File: src/rtl/stream_mux_n_if.sv
// Stream bundle between N producers, the multiplexer and one consumer.
// The multiplexer connects through the slave modport; the driving side uses master.
interface stream_mux_n_if #(
  parameter int WIDTH = 64,
  parameter int N     = 4,
  parameter int SELW  = $clog2(N)
);
  logic [N-1:0]       in_valid;
  logic [N*WIDTH-1:0] in_data;
  logic [N-1:0]       in_ready;
  logic [SELW-1:0]    sel;
  logic               out_valid;
  logic [WIDTH-1:0]   out_data;
  logic [SELW-1:0]    out_ch;
  logic               out_ready;

  modport master (
    output in_valid, in_data, sel, out_ready,
    input  in_ready, out_valid, out_data, out_ch
  );

  modport slave (
    input  in_valid, in_data, sel, out_ready,
    output in_ready, out_valid, out_data, out_ch
  );
endinterface

File: src/rtl/stream_mux_n.sv
// N-channel registered stream multiplexer with external-select or round-robin
// arbitration feeding a single output register that sustains one word per cycle.
module stream_mux_n #(
  parameter int WIDTH = 64,
  parameter int N     = 4,
  parameter int MODE  = 1
) (
  input logic           clk,
  input logic           rst_n,
  stream_mux_n_if.slave bus
);

  localparam int SELW = $clog2(N);

  logic [SELW-1:0]  ptr;
  logic             out_valid_q;
  logic [WIDTH-1:0] out_data_q;
  logic [SELW-1:0]  out_ch_q;

  logic [WIDTH-1:0] words [N];
  logic             rr_found;
  logic [SELW-1:0]  rr_idx;
  logic [SELW-1:0]  rr_cand;
  int               rr_pos;
  logic             sel_found;
  logic             grant_found;
  logic [SELW-1:0]  grant_idx;
  logic [WIDTH-1:0] grant_word;
  logic             space;
  logic             take;

  always_comb begin
    for (int i = 0; i < N; i++) begin
      words[i] = bus.in_data[i*WIDTH +: WIDTH];
    end
  end

  // Round-robin search starting at ptr and wrapping past N-1 back to 0.
  // NOTE: every always_comb output gets a default before any condition, so no latch is inferred.
  always_comb begin
    rr_found = 1'b0;
    rr_idx   = '0;
    rr_cand  = '0;
    rr_pos   = 0;
    for (int k = 0; k < N; k++) begin
      rr_pos = int'(ptr) + k;
      if (rr_pos >= N) rr_pos = rr_pos - N;
      rr_cand = SELW'(rr_pos);
      if (!rr_found && bus.in_valid[rr_cand]) begin
        rr_found = 1'b1;
        rr_idx   = rr_cand;
      end
    end
  end

  // An out-of-range select never grants, which matters only when N is not a power of two.
  always_comb begin
    sel_found = 1'b0;
    if (int'(bus.sel) < N) sel_found = bus.in_valid[bus.sel];
  end

  assign grant_found = (MODE == 1) ? rr_found : sel_found;
  assign grant_idx   = (MODE == 1) ? rr_idx   : bus.sel;
  assign grant_word  = words[grant_idx];

  assign space = !out_valid_q || bus.out_ready;
  assign take  = grant_found && space;

  // Ready depends only on the granted channel and output space; held low in reset.
  always_comb begin
    bus.in_ready = '0;
    if (rst_n && take) bus.in_ready[grant_idx] = 1'b1;
  end

  // NOTE: state registers use non-blocking assignments so all flops update together at the edge.
  always_ff @(posedge clk or negedge rst_n) begin
    if (!rst_n) begin
      out_valid_q <= 1'b0;
      out_data_q  <= '0;
      out_ch_q    <= '0;
      ptr         <= '0;
    end else if (take) begin
      out_valid_q <= 1'b1;
      out_data_q  <= grant_word;
      out_ch_q    <= grant_idx;
      if (MODE == 1) begin
        ptr <= (grant_idx == SELW'(N-1)) ? '0 : grant_idx + SELW'(1);
      end
    end else if (out_valid_q && bus.out_ready) begin
      out_valid_q <= 1'b0;
    end
  end

  assign bus.out_valid = out_valid_q;
  assign bus.out_data  = out_data_q;
  assign bus.out_ch    = out_ch_q;

  a_ready_onehot: assert property (@(posedge clk) disable iff (!rst_n)
    $onehot0(bus.in_ready));

  a_stall_hold: assert property (@(posedge clk) disable iff (!rst_n)
    (out_valid_q && !bus.out_ready) |=> (out_valid_q && $stable(out_data_q) && $stable(out_ch_q)));

endmodule

File: src/flat_wrapper.sv
// flat-port wrapper written by rule: the top's interface ports become plain ports
module stream_mux_n_flat 
#(
  parameter int WIDTH = 64,
  parameter int N     = 4,
  parameter int MODE  = 1
)
  (clk, rst_n, bus_in_valid, bus_in_data, bus_sel, bus_out_ready, bus_in_ready, bus_out_valid, bus_out_data, bus_out_ch);
  stream_mux_n_if #(.WIDTH(WIDTH), .N(N)) bus_i ();
  input logic clk;
  input logic rst_n;
  input wire logic [$bits(bus_i.in_valid)-1:0] bus_in_valid;
  input wire logic [$bits(bus_i.in_data)-1:0] bus_in_data;
  input wire logic [$bits(bus_i.sel)-1:0] bus_sel;
  input wire logic [$bits(bus_i.out_ready)-1:0] bus_out_ready;
  output wire logic [$bits(bus_i.in_ready)-1:0] bus_in_ready;
  output wire logic [$bits(bus_i.out_valid)-1:0] bus_out_valid;
  output wire logic [$bits(bus_i.out_data)-1:0] bus_out_data;
  output wire logic [$bits(bus_i.out_ch)-1:0] bus_out_ch;
  assign bus_i.in_valid = bus_in_valid;
  assign bus_i.in_data = bus_in_data;
  assign bus_i.sel = bus_sel;
  assign bus_i.out_ready = bus_out_ready;
  assign bus_in_ready = bus_i.in_ready;
  assign bus_out_valid = bus_i.out_valid;
  assign bus_out_data = bus_i.out_data;
  assign bus_out_ch = bus_i.out_ch;
  stream_mux_n #(.WIDTH(WIDTH), .N(N), .MODE(MODE)) u_core (.clk(clk), .rst_n(rst_n), .bus(bus_i));
endmodule
File: config.mk
export PLATFORM = ihp-sg13g2
export DESIGN_NAME = stream_mux_n_flat
export DESIGN_NICKNAME = d
export VERILOG_FILES = /design/src/rtl/stream_mux_n_if.sv /design/src/rtl/stream_mux_n.sv /design/src/flat_wrapper.sv
export SDC_FILE = /design/constraint.sdc
export NUM_CORES = 1
export LEC_CHECK = 0
export BUFFER_PORTS_ARGS = -buffer_cell sg13g2_buf_4
export CAP_MARGIN = 0
export CORE_ASPECT_RATIO = 2
export CORE_MARGIN = 20
export CORE_UTILIZATION = 49
export DETAILED_ROUTE_END_ITERATION = 12
export PLACE_DENSITY = 0.84
export SKIP_LAST_GASP = 1
export SLEW_MARGIN = 0
export SYNTH_ARGS = -nofsm -noshare
export SYNTH_HDL_FRONTEND = slang
export SYNTH_SLANG_ARGS = --single-unit
File: constraint.sdc
create_clock -name clk -period 1.7 [get_ports clk]
set_input_delay 0 -clock clk [delete_from_list [all_inputs] [get_ports clk]]
set_output_delay 0 -clock clk [all_outputs]
set_load 0.02 [all_outputs]
==> reports/metrics.yaml, run 1 <==
clock_skew_ps: 4.05
synth_simple_gate_area_share_pct: 20.7
die_area_um2: 35700
violations: "max-fanout violations"
min_period_ps: 1620
die_width_um: 144
drv_fanout: 1
postLayoutCoreUtil_pct: 86.5
max_freq_mhz: 619
antenna_left: 0
gp_congestion: 0.609
clockBufferDepth: 2
critPathLaunchType: "flop"
path_class: "reg -> reg"
setup_viol: 0
slew_headroom_pct: 86.5
yosys.area.top_type: "dfrbpq_1"
ys_ff_latch: 69
avgRoutedWirePerCell_um: 34.2
arrival_ps: 1780
grt_pass1_wl_um: 63300
ioPinCount: 336
nWellTaps: 0
ys.flop_type: "dfrbpq_1"
grt_start_max_net_pins: 17
register_area_um2: 3380
crit_fanout: 8
synth_compound_area_share_pct: 24.1
irDropWorstVdd_mv: 5.30
period_share_pct: 95.1
syn_to_final_growth_pct: 72.9
dr.pass1.iters: 5
wl_metal3_um: 17700
netlist_top_cells_count: "148 x nor2_1, 91 x a21oi_1, 69 x dfrbpq_1, 67 x mux2_1, 67 x nand2_1"
dr.first_iter.drc_count: 849
synth_most_common_cell: "nor2_1"
cts_max_level: 4
io_buffers: 333
synth_nets: 1044
synthXorXnorAreaFrac_pct: 0.137
grt_pass1_vias: 7881
seq_area_frac_synth_pct: 31.9
drv_cap: 0
fin_ws_ps: 83.6
nets: 1565
layout-drive-gt1-share_pct: 28.6
finalSetupTns_ps: 0
die_y_um: 248
holdWs_ps: 15.9
path_clk_slew_ps: 30
power-per-cell-area_nw_per_um2: 429
fp-row-count: 54
post-dp-hpwl_um: 29600
vias: 8317
clock_sinks: 69
hold_viol_final: 0
vias_per_cell: 6.35
grt_antenna_before_repair: 0
place_area_um2: 15400
synth_top_area_share_pct: 31.9
post-place-ws_ps: 162
clk_latency_ps: 300
cts_buffers: 17
drt_wl_total_um: 44800
grt_util_all_layers_pct: 16.7
yosys_warnings: 1
worst_pin_slew_ps: 339
synthTopCellsByArea: "dfrbpq_1 32%, mux2_1 11%, nor2_1 10%, a21o_1 7.8%, a21oi_1 7.8%"
synth_mux_area_share_pct: 11.5
grt_overflow: 0
synth_comb_area_leader: "compound AO/OA/AOI/OAI gates"
multi_input_area_um2: 5980
diodes: 0
syn_area_um2: 10600
cts_root_buf: "buf_8"
core_area_um2: 21200
cp-end-kind: "flop"
metal4_wirelength_um: 4580
grt_setup_unrepaired: "no"
fin_area_um2: 18300
drc_errors: 0
required_ps: 1860
postSynthAreaPerCell_um2: 13.6
outcome: "finished, violations left"
ys_types: 24
cts_tree: "built"
leakagePower_nw: 411
wl_metal2_um: 22500
synthCells: 779
start_util_pct: 50.1
hp-class: "in -> reg"
drv_slew: 0
fillers: 645
[stage by stage]
stage          total power, mW  cells
2_1_floorplan             4.31    779
3_3_place_gp              5.35   1153
3_5_place_dp              5.40   1153
4_1_cts                   7.65   1300
5_1_grt                   8.13   1309
6_report                  7.87   1309
[sequential cells by signal, summed over array words and instances, names as in the netlist]
register,count
u_core.bus.out_data,64
u_core.bus.out_ch,2
u_core.bus.out_valid,1
u_core.ptr,2
[metal layers]
metal	part of all wire (%)	GRT usage (%)
Metal2	50	44.4
Metal3	39	22.1
Metal4	10	2.52
Metal5	0	0
[cell usage in the layout, fill, tap and decap left out, drive strengths merged, types with 2 or more instances in the layout]
master,netlist,final
a21o,65,65
a21oi,91,91
a221oi,43,43
and2,3,3
buf,74,466
dfrbpq,69,69
dlygate4sd3,0,127
inv,54,65
mux2,67,67
nand2,67,67
nand2b,54,54
nor2,148,148
nor2b,6,6
o21ai,31,31
or2,2,2
[kinds of logic (layout without fill, tap and decap cells)]
family                    count (synthesis)  count (layout)
and+or+nand+nor                         284             284
xor gates and xnor gates                  1               1
AOI/OAI and AO/OA                       230             230
muxes                                    67              67
buffers and inverters                   128             658
DFF                                      69              69
[power by group]
group / switching (mW) / internal, mW
sequential: 0.163 / 2.65
combinational: 1.43 / 1.53
clock: 0.666 / 1.43
[layout make-up]
cell class	count	area share, %
repair buffers	576	42.8
clock buffers	17	4.09
inverters	54	1.60
multi-input cells	582	32.7
flip-flops and latches	69	18.5
clock inverters	11	0.327
[final timing paths]
check	startpoint	to	slack, ps	cells after the start
min in group asynchronous	rst_n	u_core.bus.out_data[23]	290	2
worst max-delay path	u_core.ptr[0]	u_core.bus.out_data[6]	80	9
max in group asynchronous	rst_n	u_core.bus.out_data[0]	790	4
worst min register to register	u_core.bus.out_ch[1]	u_core.bus.out_ch[1]	330	1
worst max register to register	u_core.ptr[0]	u_core.bus.out_data[6]	80	9
worst min-delay path	bus_in_data[141]	u_core.bus.out_data[13]	20	4
[worst max-delay path: stages, from the launching register on]
cell           delay (ps)
dfrbpq_1              190
buf_1                 160
nand2b_1              120
nor2_1                 40
a221oi_1               80
buf_2                 120
buf_8                  90
mux2_1                160
dlygate4sd3_1         390
o21ai_1               110
[what timing repair did]
action,4_1_cts,5_1_grt
hold buffers,119,8
endpoints found under the setup margin,0,7
resized for setup,0,1
endpoints found under the hold margin,50,5
setup buffers,0,1
No activity file was read; power rests on OpenSTA's default activity.
==> run 2, diff against run 1 <==
--- a/config.mk
+++ b/config.mk
@@ -9,9 +9,9 @@
 export CAP_MARGIN = 0
 export CORE_ASPECT_RATIO = 2
 export CORE_MARGIN = 20
-export CORE_UTILIZATION = 49
+export CORE_UTILIZATION = 50
 export DETAILED_ROUTE_END_ITERATION = 12
-export PLACE_DENSITY = 0.84
+export PLACE_DENSITY = 0.86
 export SKIP_LAST_GASP = 1
 export SLEW_MARGIN = 0
 export SYNTH_ARGS = -nofsm -noshare
==> constraint.sdc (replaced) <==
create_clock -name clk -period 1.9 [get_ports clk]
set_input_delay 0 -clock clk [delete_from_list [all_inputs] [get_ports clk]]
set_output_delay 0 -clock clk [all_outputs]
set_load 0.02 [all_outputs]
==> reports/metrics.yaml, run 2 (synthesis results as in run 1) <==
cp-end-kind: "flop"
clock_skew_ps: 3.40
grt_antenna_before_repair: 0
clk_latency_ps: 290
layout-drive-gt1-share_pct: 28.4
holdWs_ps: 0.577
min_period_ps: 1850
grt_overflow: 0
stdcell_count: 1315
wl_metal2_um: 21700
diodes: 0
hp-class: "in -> reg"
hold_viol_final: 0
ioPinCount: 336
post-dp-hpwl_um: 29500
arrival_ps: 2010
worst_pin_slew_ps: 464
final_common_cell: "buf_4"
crit_fanout: 8
dr.first_iter.drc_count: 963
reg2reg_slack_ps: 50
required_ps: 2060
cts_tree: "built"
critPathLaunchType: "flop"
violations: "max-fanout violations"
hold_depth: 4
cpPeakStageDelay_ps: 380
power.total_mw: 7.07
dr.pass1.iters: 5
dp_cells: 1155
fin_ws_ps: 47.2
clockBufferDepth: 2
power-per-cell-area_nw_per_um2: 386
drt_wl_total_um: 45200
whs_endpoint: "u_core.bus.out_data[0]"
drv_slew: 0
largest_register_ffs: 64
cts_max_level: 4
worst_path_max_delay_cell: "dlygate4sd3_1"
leakagePower_nw: 380
path_clk_slew_ps: 30
slew_headroom_pct: 81.5
setup_viol: 0
layout_common_cells: "337 x buf_4, 148 x nor2_1, 121 x dlygate4sd3_1"
avgRoutedWirePerCell_um: 34.4
wl_metal3_um: 17600
grt_start_max_net_pins: 17
antenna_left: 0
cts_root_buf: "buf_8"
start_util_pct: 51.5
cts_buffers: 17
die_width_um: 143
grt_pass1_vias: 8120
drv_cap: 0
gp_congestion: 0.603
rr_startpoint: "u_core.ptr[1]"
outcome: "finished, violations left"
r2r_cells: 9
max_freq_mhz: 540
vias: 8430
min_from: "bus_in_data[192]"
metal4_wirelength_um: 5830
worstReg2RegEnd: "u_core.bus.out_data[42]"
vias_per_cell: 6.41
clock_sinks: 69
syn_to_final_growth_pct: 72.7
post-place-ws_ps: 271
io_buffers: 333
crit_chain: "nand2b_2 -> and2_1 -> a221oi_1 -> buf_8 -> buf_4 -> buf_1 -> mux2_1 -> dlygate4sd3_1 -> o21ai_1"
path_class: "reg -> reg"
fp-row-count: 53
grt_pass1_wl_um: 64800
irDropWorstVdd_mv: 10.4
drc_errors: 0
die_area_um2: 35100
nWellTaps: 0
nets: 1571
die_y_um: 246
grt_util_all_layers_pct: 17.1
period_share_pct: 97.5
drv_fanout: 1
core_area_um2: 20600
-- run 2: power breakdown --
part           switching (mW)  internal, mW  total [mW]
combinational            1.29          1.41        2.70
clock                   0.575          1.28        1.85
sequential              0.151          2.37        2.52
total                    2.01          5.05        7.07
-- run 2: how the worst max path moves through the flow --
| stage | from | endpoint | slack, ps |
|---|---|---|---|
| 2_1_floorplan | u_core.ptr[0] | u_core.bus.out_data[12] | 640 |
| 3_3_place_gp | u_core.ptr[1] | u_core.bus.out_data[9] | 310 |
| 3_5_place_dp | u_core.ptr[1] | u_core.bus.out_data[53] | 270 |
| 4_1_cts | u_core.ptr[1] | u_core.bus.out_data[42] | 20 |
| 5_1_grt | u_core.ptr[1] | u_core.bus.out_data[42] | -3 |
| 6_report | u_core.ptr[1] | u_core.bus.out_data[42] | 50 |
-- run 2: stage by stage --
stage                     util (%)  TNS, ps  instance area, µm²
after global placement        74.9        0               15400
after detailed placement      74.9        0               15400
after CTS                     88.2        0               18100
after global routing          88.9    -3.06               18300
after floorplan                  -        0               10600
final                         88.9        0               18300
-- run 2: cell type report --
class	count	area, µm²
Clock buffer	17	749
Inverter	54	294
Sequential cell	69	3380
Timing Repair Buffer	582	7830
Fill cell	568	2280
Multi-Input combinational cell	582	5980
Clock inverter	11	59.9
-- run 2: timing repair --
item / in CTS / in global routing
hold buffers: 118 / 3
endpoints found under the hold margin: 49 / 2
setup buffers: 0 / 11
endpoints found under the setup margin: 0 / 10
gates resized for setup: 0 / 6
-- run 2: routing by layer --
metal / vias up / share of wire, % / track usage [%]
Metal5: - / 0.15 / 0
Metal4: 13 / 13 / 2.97
Metal3: 735 / 39 / 22.7
Metal2: 3923 / 48 / 45.1
Metal1: 3759 / - / -
-- run 2: worst max-delay path, delay by kind of cell, from the launching register on --
kind,cells,cell delay [ps]
AOI/OAI and AO/OA,2,310
buffers and inverters,4,780
DFF,1,220
muxes,1,180
and+or+nand+nor,2,230
